[config.mk]
export PLATFORM = ihp-sg13g2
export DESIGN_NAME = sram_fifo_ctrl_flat
export DESIGN_NICKNAME = d
export VERILOG_FILES = /design/src/rtl/sram_fifo_ctrl_if.sv /design/src/rtl/sram_fifo_ctrl.sv /design/src/flat_wrapper.sv
export SDC_FILE = /design/constraint.sdc
export NUM_CORES = 1
export LEC_CHECK = 0
export ABC_AREA = 1
export BUFFER_PORTS_ARGS = -buffer_cell sg13g2_buf_2
export CORE_ASPECT_RATIO = 0.6
export CORE_MARGIN = 25
export CORE_UTILIZATION = 44
export CTS_CLUSTER_DIAMETER = 200
export DETAILED_ROUTE_END_ITERATION = 10
export PLACE_DENSITY = 0.71
export SYNTH_ARGS = -nofsm -noshare
export SYNTH_HDL_FRONTEND = slang
export SYNTH_SLANG_ARGS = --single-unit
[constraint.sdc]
create_clock -name clk -period 2.8 [get_ports clk]
set_input_delay 0.28 -clock clk [delete_from_list [all_inputs] [get_ports clk]]
set_output_delay 0.28 -clock clk [all_outputs]
set_load 0.02 [all_outputs]
[src/rtl/sram_fifo_ctrl_if.sv]
// Stream and SRAM-port bundle for sram_fifo_ctrl.
// The slave modport is the controller's view; master is the surrounding logic.
interface sram_fifo_ctrl_if #(
    parameter int unsigned WIDTH = 32,
    parameter int unsigned DEPTH = 256
);
    localparam int unsigned W_ADDR  = $clog2(DEPTH);
    localparam int unsigned W_LEVEL = $clog2(DEPTH + 3);

    logic [WIDTH-1:0]   in_data;
    logic               in_valid;
    logic               in_ready;
    logic [WIDTH-1:0]   out_data;
    logic               out_valid;
    logic               out_ready;
    logic [W_LEVEL-1:0] level;
    logic [W_ADDR-1:0]  sram_waddr;
    logic [WIDTH-1:0]   sram_wdata;
    logic               sram_wen;
    logic [W_ADDR-1:0]  sram_raddr;
    logic               sram_ren;
    logic [WIDTH-1:0]   sram_rdata;

    modport slave (
        input  in_data, in_valid, out_ready, sram_rdata,
        output in_ready, out_data, out_valid, level,
        output sram_waddr, sram_wdata, sram_wen, sram_raddr, sram_ren
    );

    modport master (
        output in_data, in_valid, out_ready, sram_rdata,
        input  in_ready, out_data, out_valid, level,
        input  sram_waddr, sram_wdata, sram_wen, sram_raddr, sram_ren
    );
endinterface

[src/rtl/sram_fifo_ctrl.sv]
// FIFO controller sequencing an external 1R1W synchronous SRAM behind
// valid/ready streams. A 2-entry head/skid buffer hides the SRAM read latency.
// Optional macro SRAM_FIFO_CTRL_BYPASS_EN: when the FIFO holds nothing in the
// SRAM or in flight, pushed beats go straight into the output buffer.
module sram_fifo_ctrl #(
    parameter int unsigned WIDTH = 32,
    parameter int unsigned DEPTH = 256
) (
    input  logic            clk,
    input  logic            rst_n,
    sram_fifo_ctrl_if.slave bus
);
    localparam int unsigned W_ADDR  = $clog2(DEPTH);
    localparam int unsigned W_LEVEL = $clog2(DEPTH + 3);
    localparam int unsigned W_SLVL  = $clog2(DEPTH + 1);
    localparam logic [W_ADDR-1:0] LAST_ADDR = W_ADDR'(DEPTH - 1);
    localparam logic [W_SLVL-1:0] FULL_LVL  = W_SLVL'(DEPTH);

    logic [W_ADDR-1:0] wptr_q, wptr_d;
    logic [W_ADDR-1:0] rptr_q, rptr_d;
    logic [W_SLVL-1:0] sram_level_q, sram_level_d;
    logic              inflight_q, inflight_d;
    logic [1:0]        buf_level_q, buf_level_d;
    logic [WIDTH-1:0]  head_q, head_d;
    logic [WIDTH-1:0]  skid_q, skid_d;

    logic              in_ready_c;
    logic              push;
    logic              pop;
    logic              byp;
    logic              wen;
    logic              ren;
    logic              enq;
    logic [2:0]        occ_after_pop;
    logic [WIDTH-1:0]  enq_data;

    // Handshakes, read-issue and bypass decisions
    always_comb begin
        in_ready_c    = (sram_level_q != FULL_LVL);
        push          = rst_n && bus.in_valid && in_ready_c;
        pop           = (buf_level_q != 2'd0) && bus.out_ready;
        occ_after_pop = 3'(buf_level_q) + 3'(inflight_q) - 3'(pop);
        ren           = (sram_level_q != '0) && (occ_after_pop < 3'd2);
`ifdef SRAM_FIFO_CTRL_BYPASS_EN
        byp           = push && (sram_level_q == '0) && !inflight_q
                        && ((3'(buf_level_q) - 3'(pop)) < 3'd2);
`else
        byp           = 1'b0;
`endif
        wen           = push && !byp;
        enq           = inflight_q || byp;
        enq_data      = inflight_q ? bus.sram_rdata : bus.in_data;
    end

    // Next-state for pointers, levels and the head/skid buffer
    always_comb begin
        wptr_d       = wptr_q;
        rptr_d       = rptr_q;
        sram_level_d = sram_level_q + W_SLVL'(wen) - W_SLVL'(ren);
        inflight_d   = ren;
        buf_level_d  = buf_level_q;
        head_d       = head_q;
        skid_d       = skid_q;

        if (wen) begin
            wptr_d = (wptr_q == LAST_ADDR) ? '0 : wptr_q + W_ADDR'(1);
        end
        if (ren) begin
            rptr_d = (rptr_q == LAST_ADDR) ? '0 : rptr_q + W_ADDR'(1);
        end

        // Pop shifts skid into head; an enqueue lands in the first free slot
        case ({pop, enq})
            2'b10: begin
                head_d      = skid_q;
                buf_level_d = buf_level_q - 2'd1;
            end
            2'b01: begin
                if (buf_level_q == 2'd0) begin
                    head_d = enq_data;
                end else begin
                    skid_d = enq_data;
                end
                buf_level_d = buf_level_q + 2'd1;
            end
            2'b11: begin
                if (buf_level_q == 2'd1) begin
                    head_d = enq_data;
                end else begin
                    head_d = skid_q;
                    skid_d = enq_data;
                end
            end
            default: ;
        endcase
    end

    // State registers
    always_ff @(posedge clk or negedge rst_n) begin
        if (!rst_n) begin
            wptr_q       <= '0;
            rptr_q       <= '0;
            sram_level_q <= '0;
            inflight_q   <= 1'b0;
            buf_level_q  <= 2'd0;
            head_q       <= '0;
            skid_q       <= '0;
        end else begin
            wptr_q       <= wptr_d;
            rptr_q       <= rptr_d;
            sram_level_q <= sram_level_d;
            inflight_q   <= inflight_d;
            buf_level_q  <= buf_level_d;
            head_q       <= head_d;
            skid_q       <= skid_d;
        end
    end

    assign bus.in_ready   = in_ready_c;
    assign bus.out_valid  = (buf_level_q != 2'd0);
    assign bus.out_data   = head_q;
    assign bus.level      = W_LEVEL'(sram_level_q) + W_LEVEL'(inflight_q) + W_LEVEL'(buf_level_q);
    assign bus.sram_waddr = wptr_q;
    assign bus.sram_wdata = bus.in_data;
    assign bus.sram_wen   = wen;
    assign bus.sram_raddr = rptr_q;
    assign bus.sram_ren   = ren;
endmodule

[src/flat_wrapper.sv]
// flat-port wrapper written by rule: the top's interface ports become plain ports
module sram_fifo_ctrl_flat 
#(
    parameter int unsigned WIDTH = 32,
    parameter int unsigned DEPTH = 256
)
  (clk, rst_n, bus_in_data, bus_in_valid, bus_out_ready, bus_sram_rdata, bus_in_ready, bus_out_data, bus_out_valid, bus_level, bus_sram_waddr, bus_sram_wdata, bus_sram_wen, bus_sram_raddr, bus_sram_ren);
  sram_fifo_ctrl_if #(.WIDTH(WIDTH), .DEPTH(DEPTH)) bus_i ();
  input  logic clk;
  input  logic rst_n;
  input wire logic [$bits(bus_i.in_data)-1:0] bus_in_data;
  input wire logic [$bits(bus_i.in_valid)-1:0] bus_in_valid;
  input wire logic [$bits(bus_i.out_ready)-1:0] bus_out_ready;
  input wire logic [$bits(bus_i.sram_rdata)-1:0] bus_sram_rdata;
  output wire logic [$bits(bus_i.in_ready)-1:0] bus_in_ready;
  output wire logic [$bits(bus_i.out_data)-1:0] bus_out_data;
  output wire logic [$bits(bus_i.out_valid)-1:0] bus_out_valid;
  output wire logic [$bits(bus_i.level)-1:0] bus_level;
  output wire logic [$bits(bus_i.sram_waddr)-1:0] bus_sram_waddr;
  output wire logic [$bits(bus_i.sram_wdata)-1:0] bus_sram_wdata;
  output wire logic [$bits(bus_i.sram_wen)-1:0] bus_sram_wen;
  output wire logic [$bits(bus_i.sram_raddr)-1:0] bus_sram_raddr;
  output wire logic [$bits(bus_i.sram_ren)-1:0] bus_sram_ren;
  assign bus_i.in_data = bus_in_data;
  assign bus_i.in_valid = bus_in_valid;
  assign bus_i.out_ready = bus_out_ready;
  assign bus_i.sram_rdata = bus_sram_rdata;
  assign bus_in_ready = bus_i.in_ready;
  assign bus_out_data = bus_i.out_data;
  assign bus_out_valid = bus_i.out_valid;
  assign bus_level = bus_i.level;
  assign bus_sram_waddr = bus_i.sram_waddr;
  assign bus_sram_wdata = bus_i.sram_wdata;
  assign bus_sram_wen = bus_i.sram_wen;
  assign bus_sram_raddr = bus_i.sram_raddr;
  assign bus_sram_ren = bus_i.sram_ren;
  sram_fifo_ctrl #(.WIDTH(WIDTH), .DEPTH(DEPTH)) u_core (.clk(clk), .rst_n(rst_n), .bus(bus_i));
endmodule
==> results, run 1 <==
- The flow ran to the end, but the final reports show violations.
- The final reports fail on max-fanout violations.
- Measured in cells, the most critical reg-to-reg path has a length of 12.
- The worst setup path is launched from a flop.
- Measured on the finished design, the core utilization comes to roughly 54%.
- The count of mapped cells out of synthesis is between 400 and 500.
- The leakage power figure is around 0.58 uW.
- The half-perimeter wire length of the detailed placement result is about 13000 um.
- Dividing the detail-routed wire length by the instance count gives roughly 28 um.
- The worst slack on hold paths is roughly 0.19 ns.
- The buffer cell driving the clock tree root is sg13g2_buf_8.
- In the post-route analysis, the smallest setup slack over all paths is slightly below 0.8 ns.
- The number of max-fanout violations in the final report is 1.
- The later pin in the worst-skew pair is clocked with a latency of 0.30 ns.
- In this run the critical register-to-register path is launched from u_core.sram_level_q[2].
- The mapped netlist covers 7990 um2.
- The number of global-route vias before repair is about 3600.
- The number of input and output port buffers inserted is 100.
- The most critical setup path has its endpoint at bus_level[8].
- The routed design has roughly 16000 um of wire.
- The layout cell share with drive strength beyond 1 is 24.7%.
- The worst setup path is captured at an output port.
- The Metal2 capacity usage during global routing is a little over an eighth.
- The layer with the highest usage after global routing is Metal2.
- Setup violations remaining at the end of the flow were counted as 0.
- The number of DRC markers in iteration 0 is 158.
- The slowest cell on the critical path is sg13g2_dfrbpq_1.
- The post-route fraction of the period consumed by the critical path is 72.0%.
- The layout has a little under 1000 filler cells.
- The number of unique standard cell types used by synthesis is 23.
- The data arrival time of the critical path is around 1.7 ns.
- Together, buffers and inverters on the worst path number 1.
- Across the run, the number of max-cap violations was 0.
- The pre-antenna-repair detailed-routing pass consisted of 4 iterations.
- The floorplan step set the die width to about 220 um.
- The ratio of total power to cell area is a little under 700 nW/um2.
- After clock tree synthesis, the flow added hold-fix buffers numbering 0.
- The residual overflow from global routing is 0.
- The number of setup buffers added after CTS is 0.
- The routing usage on Metal3 is 11.4%.
- The largest net degree at the start of global routing is 17.
- Setup slack on the worst reg-to-reg path comes out at between 1 and 1.5 ns.
- The tree built by TritonCTS fans out to slightly above 90 sinks.
- The worst setup skew after layout is between 0.008 and 0.009 ns.
- The CTS tree is built.
- The net count of the mapped netlist is ~520.
- The critical-path maximum fanout is 7.
- The H-tree depth is 4.
- The initial antenna violation count came to 0.
- The final net count is about 620.
- Setup repair after global routing left no endpoint under its margin.
- The count of instances resized after the clock tree is built is 0.
- Derived from the worst setup path, the maximum achievable clock frequency is 0.496 GHz.
- Walking the worst path, the cells encountered are xor2_1 > nor2b_1 > a21oi_1 > nor3_1 > nand2_1 > nor2_1 > xnor2_1 > buf_2.
- The detail route stage leaves a number of antenna-violating nets equal to 0.
- The post-route DRC violation count is 0.
- After clock tree synthesis, the clock-pin slew on the worst setup and hold paths is roughly 0.03 ns.
- The die area is ~35000 um2.
- At the pin with the least slew margin, the transition time is 0.266 ns.
- During I/O placement, the number of pins put on the boundary was between 150 and 200.
- The clock period minus final worst setup slack is 2.02 ns.
- After synthesis, the mean cell area works out to 17.7 um2.
- IR analysis of the VDD net gives a maximum drop of between 6 and 7 mV.
- The placeable core area is roughly 18000 um2.
- The endpoint of the lowest-slack register-to-register path is u_core.sram_level_q[7].
- The critical path's top delay family is simple AND/OR/NAND/NOR gates.
- 0 antenna diodes ended up in the layout.
- After synthesis the netlist holds a flip-flop and latch count of slightly above 90.
- The number of max-slew violations in the final report is 0.
- The starting density of the core is 45.2%.
- For this run, the number of Yosys warnings is 1.
- The critical path data required time is about 2.5 ns.
- The source of the critical timing path is u_core.sram_level_q[1].
- The number of hold violations in the final report is 0.
- The tightest min-delay check is of the in -> reg type.
- In this run the deepest clock path goes through 2 buffers.
- Summed over all failing endpoints, the final setup total negative slack is 0 ns.
- The worst setup path is of the reg -> out kind.
- From synthesis to final layout, the design area changed by 19.6%.
- Prior to clock tree synthesis, the placed netlist has a worst setup slack of around 1.1 ns.
- TritonCTS created 17 clock buffers.
- The global routing usage on Metal4 is 0%.
- Summing the sequential cell areas from Yosys gives 56.5% of the chip area.
- In this run the number of cells on the critical path is 8.
- The number of core rows is 27.
- The final route contains between 3000 and 4000 vias.
- The first global-routing pass estimated 24000 um of wire.
- The y dimension of the die is approximately 150 um.
- The headroom to the max-slew limit is roughly nine tenths.
- The global-route usage over all layers is 6.12%.
- In the routed layout, each cell is associated on average with a via count of a little under 6.
- At the end of routability-driven placement, the weighted congestion stood at approximately 0.53.
- The worst stage delay on the critical path is 0.26 ns.
- The number of well-tap cells placed is 0.
-- flip-flops by register name, indices dropped and copies added (netlist names) --
signal	flops
u_core.sram_level_q	9
u_core.skid_q	32
u_core.bus.sram_waddr	8
u_core.buf_level_q	2
u_core.bus.out_data	32
u_core.bus.sram_raddr	8
u_core.enq	1
-- report_power, final --
part           switching [uW]  internal [uW]  total, uW
registers                 272           2710       2980
clock network             396            858       1250
logic                    1230            956       2190
-- routing by layer --
metal | routed length [um] | share of wire, %
Metal2 | 7530 | 48
Metal4 | 114 | 0.73
Metal5 | 0 | 0
Metal3 | 7960 | 51
-- cell usage in the layout, fill, tap and decap left out, types with 12 or more instances in the layout --
| master | n |
|---|---|
| sg13g2_inv_1 | 52 |
| sg13g2_buf_16 | 16 |
| sg13g2_mux2_1 | 34 |
| sg13g2_xnor2_1 | 17 |
| sg13g2_xor2_1 | 16 |
| sg13g2_a21oi_1 | 40 |
| sg13g2_buf_1 | 36 |
| sg13g2_dfrbpq_1 | 92 |
| sg13g2_nor2b_1 | 12 |
| sg13g2_buf_2 | 100 |
| sg13g2_a22oi_1 | 32 |
| sg13g2_nand2_1 | 58 |
-- Yosys cell counts, drive strengths merged --
cell | instances | share of area (%)
a22oi | 32 | 4.3
nor2b | 13 | 1.5
buf | 49 | 4.7
xnor2 | 17 | 3.1
nor2 | 13 | 1.5
nor3 | 2 | 0.23
nand4 | 1 | 0.14
nand3 | 11 | 1.2
o21ai | 7 | 0.80
inv | 49 | 3.4
a21oi | 41 | 4.7
nand2b | 5 | 0.70
mux2 | 34 | 7.7
dfrbpq | 92 | 56
xor2 | 16 | 2.9
nand2 | 68 | 6.6
-- worst reg2reg max path, stage delays in order (launching register included) --
cell and delay, ns:
sg13g2_dfrbpq_1 0.24, sg13g2_nor2_2 0.11, sg13g2_nand2_2 0.10, sg13g2_nor2_2 0.12
sg13g2_nand2_2 0.08, sg13g2_nand2b_2 0.07, sg13g2_nand3_1 0.13, sg13g2_nand2_2 0.08
sg13g2_nand2_2 0.07, sg13g2_o21ai_1 0.15, sg13g2_nand3_1 0.13, sg13g2_o21ai_1 0.13
sg13g2_xor2_1 0.11
-- how the worst min path moves through the flow --
stage / start / endpoint / slack [ns] / cells past startpoint
floorplan: u_core.skid_q[10] / u_core.bus.out_data[10] / 0.28 / 2
global route: bus_sram_rdata[9] / u_core.skid_q[9] / 0.16 / 2
CTS: bus_sram_rdata[23] / u_core.skid_q[23] / 0.16 / 2
global placement: u_core.bus.sram_waddr[7] / u_core.bus.sram_waddr[7] / 0.27 / 1
detailed placement: u_core.bus.sram_raddr[7] / u_core.bus.sram_raddr[7] / 0.28 / 1
finish: bus_sram_rdata[13] / u_core.skid_q[13] / 0.19 / 2
-- stage by stage --
step | area, um2 | total power (uW) | cells
global route | 9550 | 6800 | 558
detailed placement | 8780 | 5210 | 537
floorplan | 7990 | 4450 | 450
CTS | 9550 | 6490 | 558
finish | 9550 | 6420 | 558
global placement | 8780 | 5160 | 537
-- area by class of cell --
class,instances,area [um2],share of cell area (%)
clock buffers,17,749,7.84
inverters,49,269,2.81
clock inverters,4,21.8,0.228
multi-input cells,260,2840,29.7
repair buffers,136,1170,12.2
flip-flops and latches,92,4510,47.2
-- kinds of logic (layout without fill, tap and decap cells) --
kind of cell              count (synthesis)  after routing  share of synthesized area, %
and+or+nand+nor                         113            113                          11.9
buffers and inverters                    98            206                          8.02
DFF                                      92             92                          56.5
AOI/OAI and AO/OA                        80             80                          9.87
muxes                                    34             34                          7.73
xor gates and xnor gates                 33             33                          6.00
Note: power is estimated with default switching activity, not from simulation.
==> run 2: changes to the inputs <==
PLACE_DENSITY = 0.74   (was 0.71)
clock period = 1.8 ns   (was 2.8 ns; I/O delays follow)
==> results, run 2 (same netlist as run 1, synthesis figures left out) <==
- Across the run, the number of max-cap violations was 0.
- The number of core rows is 27.
- Headroom to the max-slew limit came out at between 80% and 90%.
- TritonCTS built the clock tree.
- The worst stage delay on the critical path is 0.24 ns.
- Together, buffers and inverters on the worst path number 1.
- After layout, the worst path uses between 90% and 100% of the clock period.
- Cells fill between 50 and 60% of the core in the end.
- The analysis attributes to cell leakage a power of 0.573 uW.
- The total routed wirelength is 15900 um.
- The worst setup path is launched from a flop.
- The clock network burns just under 20% of the power.
- The number of max-slew violations in the final report is 0.
- Leaving out fill and tap cells, the most frequent cells in the layout are sg13g2_buf_2 (103), sg13g2_dfrbpq_1 (90), sg13g2_nand2_1 (57).
- The per-cell via count in the routed design is slightly below 6.
- The critical path's top delay family is simple AND/OR/NAND/NOR gates.
- Static timing analysis puts the maximum clock frequency at between 0.6 and 0.7 GHz.
- Clock skew on the completed layout was measured at around 0.012 ns.
- The H-tree depth is 4.
- The half-perimeter wire length of the detailed placement result is between 10000 and 15000 um.
- After detailed placement, the total cell area comes to about 9000 um2.
- The critical path class is reg -> out.
- The number of non-filler instances in the completed layout is between 500 and 600.
- The net switching power figure is 2960 uW.
- In this run switching power makes up between 20% and 30% of total power.
- The post-route standard cell area excluding fillers is 9610 um2.
- The detail route stage leaves a number of antenna-violating nets equal to 0.
- The routability congestion estimate from global placement is 0.517.
- The iteration count of the initial detailed-routing pass is 4.
- The part of the power in registers is ~46%.
- The worst hold path class is in -> reg.
- The checks that failed: max-fanout violations.
- Traced cell by cell, the critical path runs through xor2_1 > nor2b_1 > a21oi_2 > nor3_2 > nand2_2 > nor2_1 > xnor2_1 > buf_2.
- In the final layout, the share of cells above drive strength 1 is between 20% and 30%.
- The number of clock sinks seen by CTS is just over 90.
- For this configuration, the core starts out at a cell density of between 40% and 50%.
- The layout has a little under 1000 filler cells.
- The first global-routing pass estimated between 20000 and 25000 um of wire.
- The root buffer cell chosen for the clock tree is sg13g2_buf_8.
- TritonCTS created 17 clock buffers.
- Entering global routing, the biggest net connects 17 pins.
- The total setup violations reported at the end of the flow is 0.
- The number of global-route vias before repair was 3563.
- Across all layers, the routed design uses roughly 3300 vias.
- The number of DRC markers in iteration 0 is around 210.
- The average wire per standard cell is 28.4 um.
- The setup TNS after final layout is 0 ns.
- The critical path data required time is about 1.6 ns.
- The flow ran to the end, but the final reports show violations.
- The worst vdd rail ir drop is roughly 10 mV.
- The clock edge transition at the registers on the reported setup and hold paths is roughly 0.03 ns.
- In this run, post-CTS hold repair placed 0 buffers.
- The layout overhead on the synthesized area is 20.3%.
- For this run, design rule violations remaining after detail routing come to 0.
- For the worst setup path, the data arrival time is around 1.5 ns.
- The maximum buffer depth of the clock tree is 2.
- The endpoint type of the worst setup path is an output port.
- The number of well-tap cells placed is 0.
- In this run the tool buffered the top-level ports with 100 buffer cells.
- The clock period minus final worst setup slack is 1.63 ns.
- The placeable core area is 17700 um2.
- The count of antenna diodes in the layout is 0.
- Of all nets on the critical path, the largest fanout is 5.
- The number of I/O pins is roughly 160.
- Once placement completed, the tool counted placed cells totaling about 540.
- Setup repair after global routing left no endpoint under its margin.
- For the pin with the worst max-slew slack, the measured transition is about 0.27 ns.
- Hold timing on the final database bottoms out at a slack of ~0.08 ns.
- The number of hold violations in the final report is 0.
- Of the total power, combinational logic draws approximately 34%.
- The commonest non-fill, non-tap cell in the layout is sg13g2_buf_2.
- From left edge to right edge, the die measures about 220 um.
- The total overflow left after global routing is 0.
- Power spread over the standard cell area amounts to around 1000 nW/um2.
- Cell internal power was estimated by the tool at 7060 uW.
- The number of max-fanout violations in the final report was 1.
- Measured along the y axis, the die boundary spans roughly 150 um.
- Across every metal layer, demand over resource in global routing totals under 10%.
- The final net count is approximately 630.
- The initial antenna violation count was 0.
- The source-to-sink clock delay at the later pin of the worst-skew pair is 0.30 ns.
- The die area is around 35000 um2.
- For this design, the slowest cell found on the critical path is sg13g2_dfrbpq_1.
## run 2: cell types whose count changed in the layout (fill, tap and decap cells not counted), sizes merged
cell / delta
buf: +4
## run 2: worst register-to-register path: stages (launching register included)
cell,delay [ns]
sg13g2_dfrbpq_1,0.24
sg13g2_nor2_2,0.11
sg13g2_nand2_2,0.08
sg13g2_nor2_2,0.10
sg13g2_nand2_2,0.07
sg13g2_nand2b_2,0.07
sg13g2_nand2_2,0.09
sg13g2_a21oi_2,0.11
sg13g2_nand2_2,0.07
sg13g2_o21ai_1,0.14
sg13g2_nand3_1,0.15
sg13g2_o21ai_1,0.14
sg13g2_xor2_1,0.12
## run 2: power by group through the flow
stage	logic (uW)	clock network, uW	registers [uW]
after floorplan	2090	0	4840
after global placement	3370	0	4630
after detailed placement	3430	0	4670
after CTS	3480	1960	4650
after global routing	3830	2040	4750
final	3440	1940	4650
## run 2: cell type report
type | instances | area (um2) | share of cell area (%)
multi-input combinational | 260 | 2850 | 29.7
timing repair buffer | 140 | 1200 | 12.5
sequential | 92 | 4510 | 46.9
inverter | 49 | 269 | 2.80
clock inverter | 4 | 21.8 | 0.227
clock buffer | 17 | 749 | 7.80
## run 2: through the flow
stage,setup slack [ns],total power (uW)
floorplan,0.360,6930
global placement,0.235,8000
detailed placement,0.162,8100
CTS,0.0118,10100
global route,0.0135,10600
finish,0.170,10000
## run 2: metal layers
metal / vias to the layer above / track usage [%] / wire length (um)
Metal5: - / 0 / 0
Metal4: 0 / 0 / 242
Metal1: 1738 / - / -
Metal3: 50 / 11.2 / 7900
Metal2: 1538 / 14.0 / 7790
## run 2: worst paths after layout
path,startpoint,to,slack (ns),cells after the start
setup reg to reg,u_core.sram_level_q[5],u_core.sram_level_q[7],0.17,12
max in group asynchronous,rst_n,u_core.skid_q[24],0.84,5
hold reg to reg,u_core.bus.sram_raddr[7],u_core.bus.sram_raddr[7],0.28,1
min in group asynchronous,rst_n,u_core.bus.sram_waddr[4],0.12,1
setup / recovery,u_core.buf_level_q[1],bus_level[8],0.17,8
hold / removal,bus_sram_rdata[13],u_core.skid_q[13],0.08,2
## run 2: repair_timing
item,CTS,global route
hold endpoints to repair,0,0
resized for setup,2,3
pin swaps,0,2
setup buffers,0,2
setup endpoints to repair,3,5
